===== src/rtl/demux_pkg.sv =====
// Shared lane and mode definitions for the 1:4 demux dispatch sequencer.
// Pure declarations, no logic.
package demux_pkg;

    localparam int NUM_LANES = 4;

    typedef logic [1:0] lane_t;

    localparam logic MODE_RR    = 1'b0;
    localparam logic MODE_FIXED = 1'b1;

endpackage


===== src/rtl/lane_counter.sv =====
// Saturating per-lane beat counter; clr has priority over inc.
// Latency: count visible the cycle after inc; no backpressure.
module lane_counter #(
    parameter int CNT_W = 16
) (
    input  logic             clk,
    input  logic             rst,
    input  logic             clr,
    input  logic             inc,
    output logic [CNT_W-1:0] cnt
);

    always_ff @(posedge clk) begin
        if (rst || clr) begin
            cnt <= '0;
        end else if (inc && (cnt != {CNT_W{1'b1}})) begin
            cnt <= cnt + CNT_W'(1);
        end
    end

endmodule


===== src/rtl/demux_dispatch_ctrl.sv =====
// One-entry holding register that steers beats to 4 lanes in bursts (round-robin or fixed).
// Latency 1 cycle; in_ready follows the held lane's out_ready so a drain and accept can share a cycle.
module demux_dispatch_ctrl
    import demux_pkg::*;
#(
    parameter int DATA_W    = 8,
    parameter int BURST_LEN = 4,
    parameter int CNT_W     = 16
) (
    input  logic                         clk,
    input  logic                         rst,
    input  logic                         in_valid,
    input  logic [DATA_W-1:0]            in_data,
    output logic                         in_ready,
    input  logic [NUM_LANES-1:0]         out_ready,
    output logic [NUM_LANES-1:0]         out_valid,
    output logic [DATA_W-1:0]            out_data,
    output logic [1:0]                   sel,
    input  logic                         mode,
    input  logic [1:0]                   fixed_sel,
    input  logic                         cnt_clr,
    output logic [NUM_LANES*CNT_W-1:0]   lane_cnt
);

    localparam int BW = (BURST_LEN > 1) ? $clog2(BURST_LEN) : 1;

    localparam logic ST_EMPTY = 1'b0;
    localparam logic ST_FULL  = 1'b1;

    logic          hold_valid;
    lane_t         hold_lane;
    lane_t         cur_lane;
    logic [BW-1:0] burst_cnt;
    lane_t         target;
    logic          accept;
    logic          drain;

    assign drain    = (hold_valid == ST_FULL) && out_ready[hold_lane];
    assign in_ready = !rst && ((hold_valid == ST_EMPTY) || out_ready[hold_lane]);
    assign accept   = in_valid && in_ready;
    assign target   = (mode == MODE_FIXED) ? fixed_sel : cur_lane;
    assign sel      = hold_lane;

    always_comb begin
        out_valid = '0;
        for (int i = 0; i < NUM_LANES; i++) begin
            out_valid[i] = hold_valid && (hold_lane == lane_t'(i));
        end
    end

    always_ff @(posedge clk) begin
        if (rst) begin
            hold_valid <= ST_EMPTY;
            hold_lane  <= '0;
            cur_lane   <= '0;
            burst_cnt  <= '0;
            out_data   <= '0;
        end else if (accept) begin
            hold_valid <= ST_FULL;
            hold_lane  <= target;
            out_data   <= in_data;
            // Fixed mode abandons any partial burst so round-robin later restarts cleanly.
            if (mode == MODE_FIXED) begin
                burst_cnt <= '0;
            end else if (burst_cnt == BW'(BURST_LEN - 1)) begin
                burst_cnt <= '0;
                cur_lane  <= cur_lane + lane_t'(1);
            end else begin
                burst_cnt <= burst_cnt + BW'(1);
            end
        end else if (drain) begin
            hold_valid <= ST_EMPTY;
        end
    end

    for (genvar i = 0; i < NUM_LANES; i++) begin : g_cnt
        lane_counter #(
            .CNT_W (CNT_W)
        ) u_lane_counter (
            .clk (clk),
            .rst (rst),
            .clr (cnt_clr),
            .inc (drain && (hold_lane == lane_t'(i))),
            .cnt (lane_cnt[i*CNT_W +: CNT_W])
        );
    end

endmodule

===== config.mk =====
export PLATFORM = ihp-sg13g2
export DESIGN_NAME = demux_dispatch_ctrl
export DESIGN_NICKNAME = d
export VERILOG_FILES = /design/src/rtl/demux_pkg.sv /design/src/rtl/lane_counter.sv /design/src/rtl/demux_dispatch_ctrl.sv
export SDC_FILE = /design/constraint.sdc
export NUM_CORES = 1
export LEC_CHECK = 0
export BUFFER_PORTS_ARGS = -buffer_cell sg13g2_buf_4
export CELL_PAD_IN_SITES_DETAIL_PLACEMENT = 0
export CELL_PAD_IN_SITES_GLOBAL_PLACEMENT = 1
export CORE_UTILIZATION = 47
export DETAILED_ROUTE_END_ITERATION = 8
export PLACE_DENSITY = 0.95
export SYNTH_ARGS = -nofsm -noshare
export SYNTH_HDL_FRONTEND = slang
export SYNTH_SLANG_ARGS = --single-unit

===== constraint.sdc =====
create_clock -name clk -period 3.4 [get_ports clk]
set_input_delay 0.34 -clock clk [delete_from_list [all_inputs] [get_ports clk]]
set_output_delay 0.34 -clock clk [all_outputs]
set_load 0.005 [all_outputs]

# --- After elaboration in Yosys (flattened, before gate mapping) ---
# Cells that the tools add are included.
classes:
  add_sub_neg: 6
  magnitude_cmp: 1
  eq_ne: 8
  muxes: 7
  bitwise: 2
  reduce_logical: 21
op_table:
  columns: ["op", "n"]
  rows:
  - ["adder 16 x 1 -> 16 bit (second input constant)", 4]
  - ["!= test 16 bit (second input constant)", 4]
  - ["logical AND 1 bit", 15]
  - ["equality test 2 bit (second input constant)", 3]
  - ["2-to-1 mux 2 bit", 3]
  - ["adder 2 x 1 -> 2 bit (second input constant)", 2]
  - ["< comparator 2 x 3 -> 1 bit (second input constant)", 1]
  - ["2-to-1 mux 1 bit", 3]
  - ["AND reduction 3 bit", 1]
  - ["binary-select mux 1 bit (select 2 bit)", 1]
  - ["equality test 2 x 1 -> 1 bit (second input constant)", 1]
  - ["zero test 2 bit", 1]
  - ["logical OR 1 bit", 2]
  - ["NOT 1 bit", 2]
  - ["nonzero test 2 bit", 1]
  - ["zero test 1 bit", 1]
word_totals:
  reg_bits: 79
  inputBits: 19
  elab_cells: 54

# --- Depth between registers and ports, before layout ---
# Gate-level depths: netlist (run 1).
depth:
  word_depth: 6
  depth_mapped: 7
  ltp_nobuf: 5

# --- By module ---
# A second synthesis (run 1) with hierarchy kept.
hier_totals:
  hier_cells: 483
  hier_area_um2: 7870.9
by_module_without_submodules:
  columns: ["mod", "instances", "cells_per_inst", "area_per_inst_um2", "seq_area_each_um2"]
  rows:
  - ["lane_counter", 4, 98, 1602.1, 783.8]
  - ["demux_dispatch_ctrl", 1, 91, 1462.4, 734.8]

# --- Worst setup path before layout (run 1) ---
# Ideal clock, no wire load.
synth_timing:
  path_kind: "input to register"
  startpoint: "in out_ready[3]"
  endpoint: "reg g_cnt[3].u_lane_counter.cnt[11]"
  setup_time_ps: 124
  t_arrival_ps: 1055
  required_time_ps: 3276
  slack_ps: 2222
  stages: 6
  path_buffers: 1
  path_cell_list: "and4_1 -> buf_1 -> nand3_1 -> nor4_1 -> xnor2_1 -> nor2_1"
synth_via:
  elab_chain_len: 5
synth_lines:
  columns: ["element", "line_no", "source"]
  rows:
  - ["start: declaration", "demux_dispatch_ctrl.sv:15", "input logic [NUM_LANES-1:0] out_ready,"]
  - ["binary-select mux 1 bit (select 2 bit)", "demux_dispatch_ctrl.sv:38", "assign drain = (hold_valid == ST_FULL) && out_ready[hold_lane];"]
  - ["2-to-1 mux 1 bit (not written as such)", "demux_dispatch_ctrl.sv:38", null]
  - ["logical AND 1 bit", "demux_dispatch_ctrl.sv:38", null]
  - ["logical AND 1 bit", "demux_dispatch_ctrl.sv:83", ".inc (drain && (hold_lane == lane_t'(i))),"]
  - ["logical AND 1 bit", "lane_counter.sv:16", "end else if (inc && (cnt != {CNT_W{1'b1}})) begin"]
  - ["end signal: assignment", "lane_counter.sv:17", "cnt <= cnt + CNT_W'(1);"]
  - ["end: declaration", "lane_counter.sv:10", "output logic [CNT_W-1:0] cnt"]
# No other way between the ends. The select of a mux whose other input is x is not followed.
# A chain may end at the register's enable or synchronous reset.

# --- Worst setup path in the final report (run 1) ---
layout_timing:
  startpoint: "reg hold_lane[1] (netlist: sel[1])"
  endpoint: "out in_ready"
layout_via:
  elab_chain_len: 4
layout_lines:
  columns: ["element", "line_no", "source"]
  rows:
  - ["start: declaration", "demux_dispatch_ctrl.sv:31", "lane_t hold_lane;"]
  - ["start signal: assignment", "demux_dispatch_ctrl.sv:60", "hold_lane <= target;"]
  - ["binary-select mux 1 bit (select 2 bit)", "demux_dispatch_ctrl.sv:39", "assign in_ready = !rst && ((hold_valid == ST_EMPTY) || out_ready[hold_lane]);"]
  - ["2-to-1 mux 1 bit (not written as such)", "demux_dispatch_ctrl.sv:39", null]
  - ["logical OR 1 bit", "demux_dispatch_ctrl.sv:39", null]
  - ["logical AND 1 bit", "demux_dispatch_ctrl.sv:39", null]
  - ["end: declaration", "demux_dispatch_ctrl.sv:14", "output logic in_ready,"]
# No other way between the ends. The select of a mux whose other input is x is not followed.

==> metrics, run 1 <==
DP HPWL=approximately 11 mm; clock skew=0.00762 ns; wire length on Metal3=around 6 mm; TritonCTS buffer count=17; RSZ-0062 raised after global routing=no; largest net degree at the start of global routing=17; # H-tree levels=4; Critical Path Stages=5; die width=~160 µm; Pleak=approximately 430 nW; Clk Latency, worst-skew pair=around 0.34 ns; Max FO, Critical Path=6; input/output buffers=between 90 and 100; WS Path Type=reg -> out; number of well taps=0; via count=between 3000 and 4000; Worst Max-Slew Pin Slew=approximately 0.38 ns; Routed WL=~14 mm; flops & latches, synth=79; leading area contributor after synthesis=dfrbpq_1; cts repair resizes=0; VDD IR-drop max=around 0.0069 V; Slew Limit Fails=0; register area=between 3000 and 4000 µm²; CP endpoint=in_ready; Antenna Nets Post-Route=0; TritonCTS Sinks=79; number of global-route vias before repair=about 3500; number of distinct library cells after synthesis=35; post-CTS setup buffer count=0; max-fanout violation count=1; CP peak stage delay=about 0.30 ns; Metal4 Wirelength=288 µm; RR Endpoint=sel[1]; CP Buf/Inv Count=2; failing checks=fanout limit; worst r2r path cells=6; most frequent CP cell=nor2_1; placed cells=roughly 630; diode count=0; initial antenna violation count=0; fillers=834; io pins=98; Setup-failing EPs final=0; multi-input logic area=roughly 3300 µm²; worst-case clock buffer depth=2; Non-Filler Instances=between 600 and 700; setup TNS=0 ns; # rows=33; Crit path arrival time=1.28 ns; Total Power=around 1.9 mW; Routed WL per cell=~22 µm; full die area=26300 µm²; reg-to-reg setup timing slack=~1.9 ns; total track usage=0.0749; MaxCap Viol Count=0; Hold Path Class=in -> reg; CTS clk-pin slew, worst paths=~0.030 ns; ys flop type=dfrbpq_1; drt first pass iters=4; outcome=finished with violations; CP Launch Type=flip-flop; Slew headroom=0.849; Max stage delay cell, worst path=mux4_1; Nets=around 670; first-pass GRT wire length=between 20 and 25 mm; most frequent cell after synthesis=dfrbpq_1; Syn. warnings=1; core area=15800 µm²; TritonCTS clock tree=built; post-DR vias/cell=roughly 5.4; # DRC=0; mapped cell area=~7600 µm²; Iteration-0 DRC Markers=184; reg2reg start=sel[1]; share of cells above drive strength 1=0.194; wl on Metal2=slightly below 8 mm; max frequency=about 600 MHz; Top delay family on crit path=multiplexers; syn avg cell area=~16 µm²; Fin. Hold Viols=0; CP Cell Sequence=buf_1, mux4_1, nor2_1, nor2_1, buf_4; hold buffers post-CTS=0; GRT overflow=0; most frequent cells after synthesis=dfrbpq_1, nor2_1, nand2_1; gpl congestion=~0.51; crit path from=sel[1]; share of the yosys chip area belonging to registers=0.508; Critical Path RT=3.06 ns; fin crit share=0.477; largest cells by area after synthesis=dfrbpq_1, nor2_1, xnor2_1, nand2_1, a21oi_1; initial cell density of the core=0.482; Die Y=around 160 µm; PD cells=198 nW/µm²; Synth top area share=0.508; Setup crit end kind=primary output; area grow syn2layout=29.2%; Final min period=between 1.5 and 2 ns; Synth Instances=about 460; root buf cell=buf_4
-- logic make-up (layout without fill, tap and decap cells) --
kind of cell              after synthesis  in the layout  synth area share
muxes                                   7              7            0.0193
AOI/OAI and AO/OA                      50             50            0.0629
and+or+nand+nor                       239            239             0.287
other                                   1             79          0.000953
xor gates and xnor gates               37             37            0.0705
DFF                                    79             79             0.508
buffers and inverters                  50            154            0.0512
-- how the worst min path moves through the flow --
stage	depth (start not counted)	slack [ns]	from	endpoint
finish	3	0.17	in_data[7]	out_data[7]
global route	3	0.12	in_data[7]	out_data[7]
CTS	3	0.16	in_data[7]	out_data[7]
detailed placement	2	0.30	out_data[0]	out_data[0]
global placement	2	0.29	out_data[1]	out_data[1]
floorplan	2	0.28	g_cnt[2].u_lane_counter.cnt[4]	g_cnt[2].u_lane_counter.cnt[4]
-- area by class of cell --
type,instances,area share
sequential,79,0.393
tie,79,0.0583
inverter,22,0.0122
clock buffer,17,0.0398
clock inverter,1,0.000553
timing repair buffer,114,0.156
multi-input combinational,333,0.340
-- state kept, by name, summed over array words and instances (netlist names) --
name                      count
hold_valid                    1
out_data                      8
g_cnt.u_lane_counter.cnt     64
sel                           2
burst_cnt                     2
cur_lane                      2
-- power by group --
group,switching [mW],internal [mW]
Sequential,0.00502,1.27
Clock,0.239,0.355
Combinational,0.0442,0.0329
Total,0.289,1.66
-- worst reg2reg max path: cells and delay by family, from the launching register on --
kind / cells / stage delay [ns]
DFF: 1 / 0.21
buffers and inverters: 2 / 0.41
AOI/OAI and AO/OA: 1 / 0.31
and+or+nand+nor: 2 / 0.19
muxes: 1 / 0.30
-- placed cells by master (no fill, tap or decap), types with 13 or more instances in the layout --
cell / synthesis / routed
a21oi_1: 32 / 32
and2_1: 13 / 13
buf_1: 17 / 17
buf_4: 6 / 98
buf_8: 1 / 16
dfrbpq_1: 79 / 79
inv_1: 22 / 23
nand2_1: 43 / 43
nand3_1: 19 / 19
nand4_1: 17 / 17
nor2_1: 68 / 68
nor3_1: 20 / 20
nor4_1: 15 / 15
o21ai_1: 13 / 13
tiehi: 1 / 79
xnor2_1: 29 / 29
-- layer usage --
layer   global-route usage  part of all wire  up-vias
Metal1                   -                 -     1921
Metal2               0.195              0.56     1531
Metal3               0.114              0.42       36
Metal4                   0             0.020        2
Metal5                   0           0.00078        -
-- metrics by stage --
| step | utilization | instance area [µm²] | setup slack [ns] | hold slack (ns) |
|---|---|---|---|---|
| after floorplan | - | 8180 | 2.22 | 0.282 |
| after global placement | 0.597 | 9440 | 1.93 | 0.291 |
| after detailed placement | 0.597 | 9440 | 1.90 | 0.301 |
| after CTS | 0.623 | 9840 | 1.77 | 0.161 |
| after global routing | 0.623 | 9840 | 1.66 | 0.117 |
| final | 0.623 | 9840 | 1.78 | 0.173 |
No activity file was read; power rests on OpenSTA's default activity.
==> inputs of run 2 (changes only) <==
--- a/config.mk
+++ b/config.mk
@@ -5,12 +5,13 @@
 export SDC_FILE = /design/constraint.sdc
 export NUM_CORES = 1
 export LEC_CHECK = 0
+export ABC_AREA = 1
 export BUFFER_PORTS_ARGS = -buffer_cell sg13g2_buf_4
 export CELL_PAD_IN_SITES_DETAIL_PLACEMENT = 0
 export CELL_PAD_IN_SITES_GLOBAL_PLACEMENT = 1
-export CORE_UTILIZATION = 47
+export CORE_UTILIZATION = 43
 export DETAILED_ROUTE_END_ITERATION = 8
-export PLACE_DENSITY = 0.95
+export PLACE_DENSITY = 0.91
 export SYNTH_ARGS = -nofsm -noshare
 export SYNTH_HDL_FRONTEND = slang
 export SYNTH_SLANG_ARGS = --single-unit
==> constraint.sdc (replaced) <==
create_clock -name clk -period 1.5 [get_ports clk]
set_input_delay 0.15 -clock clk [delete_from_list [all_inputs] [get_ports clk]]
set_output_delay 0.15 -clock clk [all_outputs]
set_load 0.005 [all_outputs]
==> metrics, run 2 <==
first-pass GRT wire length=26.9 mm (+20%); number of distinct library cells after synthesis=27 (-23%); CP Launch Type=flip-flop; Routed WL per cell=19.6 µm (-11%); via count=4403 (+26%); # DRC=0 (unchanged); syn avg cell area=14.1 µm² (-14%); # rows=36 (+9.1%); register area=3890 µm² (+0.56%); # H-tree levels=4 (unchanged); Critical Path RT=1.72 ns (-1.34 ns); share of cells above drive strength 1=0.349 (+0.155); pre-CTS setup slack=-0.0652 ns (-1.97 ns); WHS Endpoint=sel[0]; VDD IR-drop max=0.00682 V (-0.85%); Setup-failing EPs final=53 (+53); Synth top area share=0.476 (-0.0320); max FFs per register=64 (unchanged); Setup crit end kind=flip-flop; multi-input logic area=4120 µm² (+23%); worst r2r path cells=11 (+5); reg2reg start=g_cnt[1].u_lane_counter.cnt[2]; number of well taps=0 (unchanged); largest register by flop count=g_cnt.u_lane_counter.cnt; Fin. Hold Viols=0 (unchanged); leading area contributor after synthesis=dfrbpq_1; worst-case clock buffer depth=2 (unchanged); drt first pass iters=4 (unchanged); CTS clk-pin slew, worst paths=0.04 ns (about the same); diode count=0 (unchanged); Syn. warnings=1 (unchanged); Top delay family on crit path=simple AND/OR/NAND/NOR gates; Pleak=483 nW (+13%); max frequency=~600 MHz; TritonCTS buffer count=17 (unchanged); Non-Filler Instances=899 (+39%); Nets=905 (+36%); Hold Path Class=in -> reg; Final min period=around 1.6 ns; CP peak stage delay=0.20 ns (-0.10 ns); fillers=961 (+15%); flops & latches, synth=79 (unchanged); WHS=0.0398 ns (-0.133 ns); hold depth=3 (unchanged); TritonCTS clock tree=built; placed cells=812 (+30%); most frequent cell after synthesis=nand2_1; most frequent cells in the layout=buf_1, buf_4, nand2_2; total track usage=0.0788 (+0.00391); max-fanout violation count=1 (unchanged); WS Path Type=reg -> reg; root buf cell=buf_4; Worst Min Path Start=fixed_sel[0]; largest net degree at the start of global routing=17 (unchanged); most frequent CP cell=nor3_2; outcome=finished with violations; setup TNS=-2.90 ns (-2.90 ns); failing checks=fanout limit, setup timing; Slew Limit Fails=0 (unchanged); largest cells by area after synthesis=dfrbpq_1, nand2_1, nand3_1, xnor2_1, nor2_1; Synth Instances=576 (+24%); io pins=98 (unchanged); CP Cell Sequence=inv_4, nor3_2, nand4_1, nor3_2, nand4_1, nor3_2, nand3_1, buf_2, nand3_1, nand2_1, nor2_1; input/output buffers=97 (unchanged); Die Y=172 µm (+6.3%); Iteration-0 DRC Markers=184 (unchanged); mapped cell area=8130 µm² (+6.7%); initial antenna violation count=0 (unchanged); largest family of logic cells by synthesized area=simple AND/OR/NAND/NOR gates; post-DR vias/cell=4.90 (-9.5%); clock skew=0.00562 ns (-0.00200 ns); most frequent cells after synthesis=nand2_1, dfrbpq_1, inv_1; DP HPWL=12.9 mm (+13%); number of global-route vias before repair=4312 (+24%); Antenna Nets Post-Route=0 (unchanged); largest registers=g_cnt.u_lane_counter.cnt x64, out_data x8; die width=172 µm (+6.3%); initial cell density of the core=0.437 (-0.0452); fin crit share=1.08; reg-to-reg setup timing slack=-0.13 ns (-1.98 ns); most common cell after layout, fill and taps aside=buf_1; ys flop type=dfrbpq_1; PD cells=381 nW/µm² (+93%); RR Endpoint=g_cnt[1].u_lane_counter.cnt[1]; RSZ-0062 raised after global routing=yes; Slew headroom=0.882 (+0.0330); XOR/XNOR Fraction of Synth Area=0.0571 (-0.0134); Routed WL=17.6 mm (+24%); GRT overflow=0 (unchanged); area grow syn2layout=50.5%; CP Buf/Inv Count=2 (unchanged); gpl congestion=0.507 (+0.20%); Crit path arrival time=1.84 ns (+0.56 ns); core area=18600 µm² (+18%); share of the yosys chip area belonging to registers=0.476 (-0.0320); Max stage delay cell, worst path=dfrbpq_2; PnR worst setup slack=-0.127 ns (-1.91 ns); Worst Max-Slew Pin Slew=0.295 ns (-0.0827 ns); mux cell area share after synthesis=0 (-0.0193); Clk Latency, worst-skew pair=0.34 ns (about the same); TritonCTS Sinks=79 (unchanged); post-synthesis compound-gate area fraction=0.0748 (+0.0119); full die area=29800 µm² (+13%); simple-gate area share of the yosys netlist=0.315 (+0.0275); MaxCap Viol Count=0 (unchanged); Max FO, Critical Path=7 (+1)
[run 2: cell count changes in the layout (fill, tap and decap cells not counted), sizes merged, moves of 8 or more]
cell,before,now
and2,13,3
nor2b,3,19
nand3,19,50
nor2,69,61
nor4,17,0
nand2,44,138
inv,23,68
buf,131,258
o21ai,13,26
dlygate4sd3,0,9
nand4,17,8
[run 2: how the worst max path moves through the flow]
| stage | start | endpoint | slack (ns) | cells past startpoint |
|---|---|---|---|---|
| 2_1_floorplan | g_cnt[3].u_lane_counter.cnt[0] | g_cnt[3].u_lane_counter.cnt[10] | -0.16 | 12 |
| 3_3_place_gp | g_cnt[1].u_lane_counter.cnt[3] | g_cnt[1].u_lane_counter.cnt[4] | -0.04 | 12 |
| 3_5_place_dp | g_cnt[1].u_lane_counter.cnt[3] | g_cnt[1].u_lane_counter.cnt[10] | -0.07 | 11 |
| 4_1_cts | g_cnt[1].u_lane_counter.cnt[0] | g_cnt[1].u_lane_counter.cnt[7] | -0.08 | 12 |
| 5_1_grt | g_cnt[0].u_lane_counter.cnt[0] | g_cnt[0].u_lane_counter.cnt[5] | -0.26 | 13 |
| 6_report | g_cnt[1].u_lane_counter.cnt[2] | g_cnt[1].u_lane_counter.cnt[1] | -0.13 | 11 |
[run 2: worst reg2reg max path, stage by stage, from the launching register on]
cell      delay [ns]
dfrbpq_2        0.20
inv_4           0.04
nor3_2          0.11
nand4_1         0.18
nor3_2          0.12
nand4_1         0.20
nor3_2          0.17
nand3_1         0.16
buf_2           0.16
nand3_1         0.05
nand2_1         0.06
nor2_1          0.06
[run 2: repair_timing]
action                                  4_1_cts  5_1_grt
setup buffers                                27       32
resized for setup                            15      125
hold buffers                                  9        0
endpoints found under the hold margin        11        0
endpoints found under the setup margin       45       72
pin swaps                                    11       27
[run 2: cells by family (layout without fill, tap and decap cells)]
| kind of cell | after synthesis | after routing |
|---|---|---|
| and+or+nand+nor | 307 | 307 |
| buffers and inverters | 90 | 335 |
| DFF | 79 | 79 |
| AOI/OAI and AO/OA | 67 | 67 |
| xor gates and xnor gates | 32 | 32 |
| other | 1 | 79 |
[run 2: final cells by class]
type                    count  share of cell area
flip-flops and latches     79               0.318
repair buffers            236               0.225
inverters                  67              0.0325
multi-input cells         406               0.337
clock inverters             1            0.000445
tie cells                  79              0.0469
clock buffers              31              0.0403
[run 2: stage by stage]
stage,cell area [µm²],utilization,total power [mW]
after floorplan,8830,-,3.03
after global placement,10700,0.574,3.13
after detailed placement,10700,0.574,3.13
after CTS,11600,0.621,4.68
after global routing,12200,0.657,4.83
final,12200,0.657,4.66
[run 2: layer usage]
metal | wire length, µm | global-route usage | share of wire | up-vias
Metal3 | 6480 | 0.108 | 0.37 | 82
Metal5 | 0 | 0 | 0 | -
Metal1 | - | - | - | 2439
Metal2 | 10700 | 0.219 | 0.61 | 1882
Metal4 | 440 | 0.000460 | 0.025 | 0
[run 2: where the power goes]
group          internal [mW]  switching, mW
registers               2.89         0.0140
clock network          0.912          0.605
logic                  0.117          0.130
total                   3.91          0.749
==> inputs of run 3 (changes only) <==
--- a/config.mk
+++ b/config.mk
@@ -9,9 +9,9 @@
 export BUFFER_PORTS_ARGS = -buffer_cell sg13g2_buf_4
 export CELL_PAD_IN_SITES_DETAIL_PLACEMENT = 0
 export CELL_PAD_IN_SITES_GLOBAL_PLACEMENT = 1
-export CORE_UTILIZATION = 43
+export CORE_UTILIZATION = 46
 export DETAILED_ROUTE_END_ITERATION = 8
-export PLACE_DENSITY = 0.91
+export PLACE_DENSITY = 0.95
 export SYNTH_ARGS = -nofsm -noshare
 export SYNTH_HDL_FRONTEND = slang
 export SYNTH_SLANG_ARGS = --single-unit
==> constraint.sdc (replaced) <==
create_clock -name clk -period 2.1 [get_ports clk]
set_input_delay 0.21 -clock clk [delete_from_list [all_inputs] [get_ports clk]]
set_output_delay 0.21 -clock clk [all_outputs]
set_load 0.005 [all_outputs]
==> metrics, run 3 (same netlist as run 2, synthesis figures left out) <==
core area=17000 µm² (-8.5%); share of cells above drive strength 1=0.183 (-0.167); diode count=0 (unchanged); number of global-route vias before repair=3982 (-7.7%); GR peak layer=Metal2; Comb pwr share=0.043 (-0.010); CTS clk-pin slew, worst paths=0.03 ns (about the same); failing checks=fanout limit; TritonCTS clock tree=built; sequential power share=0.654 (+0.032); die width=168 µm (-2.6%); MaxCap Viol Count=0 (unchanged); full die area=28200 µm² (-5.2%); placed cells=765 (-5.8%); Crit path arrival time=2.13 ns (+0.29 ns); io pins=98 (unchanged); GRT overflow=0 (unchanged); Critical Path RT=2.32 ns (+0.60 ns); reg-to-reg setup timing slack=0.19 ns (+0.31 ns); worst-case clock buffer depth=2 (unchanged); largest register by flop count=g_cnt.u_lane_counter.cnt; clock skew=0.00619 ns (+0.000567 ns); Max FO, Critical Path=8 (+1); via count=3947 (-10%); max FFs per register=64 (unchanged); VDD IR-drop max=0.00530 V (-22%); CP peak stage delay=0.23 ns (+0.03 ns); Metal4 Wirelength=257 µm (-42%); wire length on Metal3=5.70 mm (-12%); Antenna Nets Post-Route=0 (unchanged); largest net degree at the start of global routing=17 (unchanged); Setup crit end kind=flip-flop; max-fanout violation count=1 (unchanged); most frequent cells in the layout=nand2_1, buf_4, dfrbpq_1, tiehi, inv_1; CP Cell Sequence=nand2_2, nor3_2, nand4_1, nor3_2, nand4_1, nor3_2, nand3_1, nand2_2, inv_4, buf_1, nor2_1, nor2_1; Fin. Hold Viols=0 (unchanged); Setup-failing EPs final=0 (-100%); CP Launch Type=flip-flop; Slew Limit Fails=0 (unchanged); Max stage delay cell, worst path=dfrbpq_1; # rows=34 (-5.6%); Placed Area=10100 µm² (-5.1%); root buf cell=buf_4; Slew headroom=0.910 (+0.0274); Int Power=2.70 mW (-31%); drt first pass iters=4 (unchanged); switching power=0.471 mW (-37%); initial cell density of the core=0.477 (+0.0408); Metal4 Usage GRT=0.000162 (-0.000299); wl on Metal2=8.94 mm (-16%); Iteration-0 DRC Markers=135 (-27%); outcome=finished with violations; Final min period=1.91 ns (+0.286 ns); fin crit share=0.911 (-0.174); Worst Max-Slew Pin Slew=0.226 ns (-0.0687 ns); Die Y=168 µm (-2.6%); max frequency=523 MHz (-15%); GRT Metal3 Usage=0.104 (-0.00393); input/output buffers=97 (unchanged); # H-tree levels=4 (unchanged); Hold Path Class=in -> reg; TritonCTS buffer count=17 (unchanged); clock power share=0.303 (-0.022); Clk Latency, worst-skew pair=0.33 ns (about the same); TritonCTS Sinks=79 (unchanged); # DRC=0 (unchanged); first-pass GRT wire length=24.6 mm (-8.5%); Nets=809 (-11%); total track usage=0.0751 (-0.00370); Routed WL per cell=18.9 µm (-3.5%); RSZ-0062 raised after global routing=yes; Non-Filler Instances=789 (-12%); post-DR vias/cell=5.00 (+2.1%); initial antenna violation count=0 (unchanged); GR Layer Usage Metal2=0.209 (-0.0105); area grow syn2layout=30.2%; Routed WL=14.9 mm (-15%); WS Path Type=reg -> reg; WHS=0.0475 ns (+0.00765 ns); most frequent CP cell=nor3_2; number of well taps=0 (unchanged); DP HPWL=12.0 mm (-6.5%); largest registers=g_cnt.u_lane_counter.cnt x64, out_data x8; design area=10600 µm² (-14%); gpl congestion=0.486 (-4.1%); most common cell after layout, fill and taps aside=nand2_1; Pleak=460 nW (-4.7%); Switching Fraction=0.149 (-0.0118); Total Power=3.17 mW (-32%); PD cells=299 nW/µm² (-21%)
-- run 3: changes by cell type in the layout (fill, tap and decap cells not counted), sizes merged --
| cell | change |
|---|---|
| buf | -102 |
| dlygate4sd3 | -8 |
-- run 3: layer usage --
metal	vias up	part of all wire
Metal1	2229	-
Metal2	1645	0.60
Metal3	71	0.38
Metal4	2	0.017
Metal5	-	0.00013
-- run 3: path summary, 6_finish.rpt --
check	end	cells after the start	startpoint
setup / recovery	g_cnt[0].u_lane_counter.cnt[3]	12	g_cnt[0].u_lane_counter.cnt[1]
hold / removal	out_data[0]	3	in_data[0]
setup reg to reg	g_cnt[0].u_lane_counter.cnt[3]	12	g_cnt[0].u_lane_counter.cnt[1]
hold reg to reg	out_data[0]	2	out_data[0]
-- run 3: final cells by class --
cell class | instances | area [µm²]
repair buffers | 140 | 1730
clock inverters | 1 | 5.44
multi-input cells | 406 | 3630
clock buffers | 17 | 392
fillers | 926 | 6440
tie cells | 79 | 573
inverters | 67 | 377
flip-flops and latches | 79 | 3870
-- run 3: timing repair --
| action | in CTS | in global routing |
|---|---|---|
| setup endpoints to repair | 0 | 23 |
| setup buffers | 0 | 5 |
| gates resized for setup | 0 | 1 |
| hold endpoints to repair | 0 | 1 |
| hold buffers | 0 | 1 |
-- run 3: worst max-delay path, delay by kind of cell (launching register included) --
family,cells,cell delay (ns)
simple gates,10,1.36
flops,1,0.23
buf+inv,2,0.18
-- run 3: through the flow --
step	setup slack [ns]	setup TNS, ns	utilization
after global placement	0.204	0	0.595
after CTS	0.121	0	0.618
after floorplan	0.418	0	-
after global routing	-0.0410	-0.226	0.621
after detailed placement	0.136	0	0.595
final	0.186	0	0.621
-- run 3: power by group through the flow --
stage	Clock (mW)	Sequential (mW)	Combinational, mW
6_report	0.959	2.07	0.137
5_1_grt	1.06	2.07	0.156
4_1_cts	0.988	2.07	0.135
3_5_place_dp	0	2.09	0.135
3_3_place_gp	0	2.09	0.132
2_1_floorplan	0	2.09	0.0714
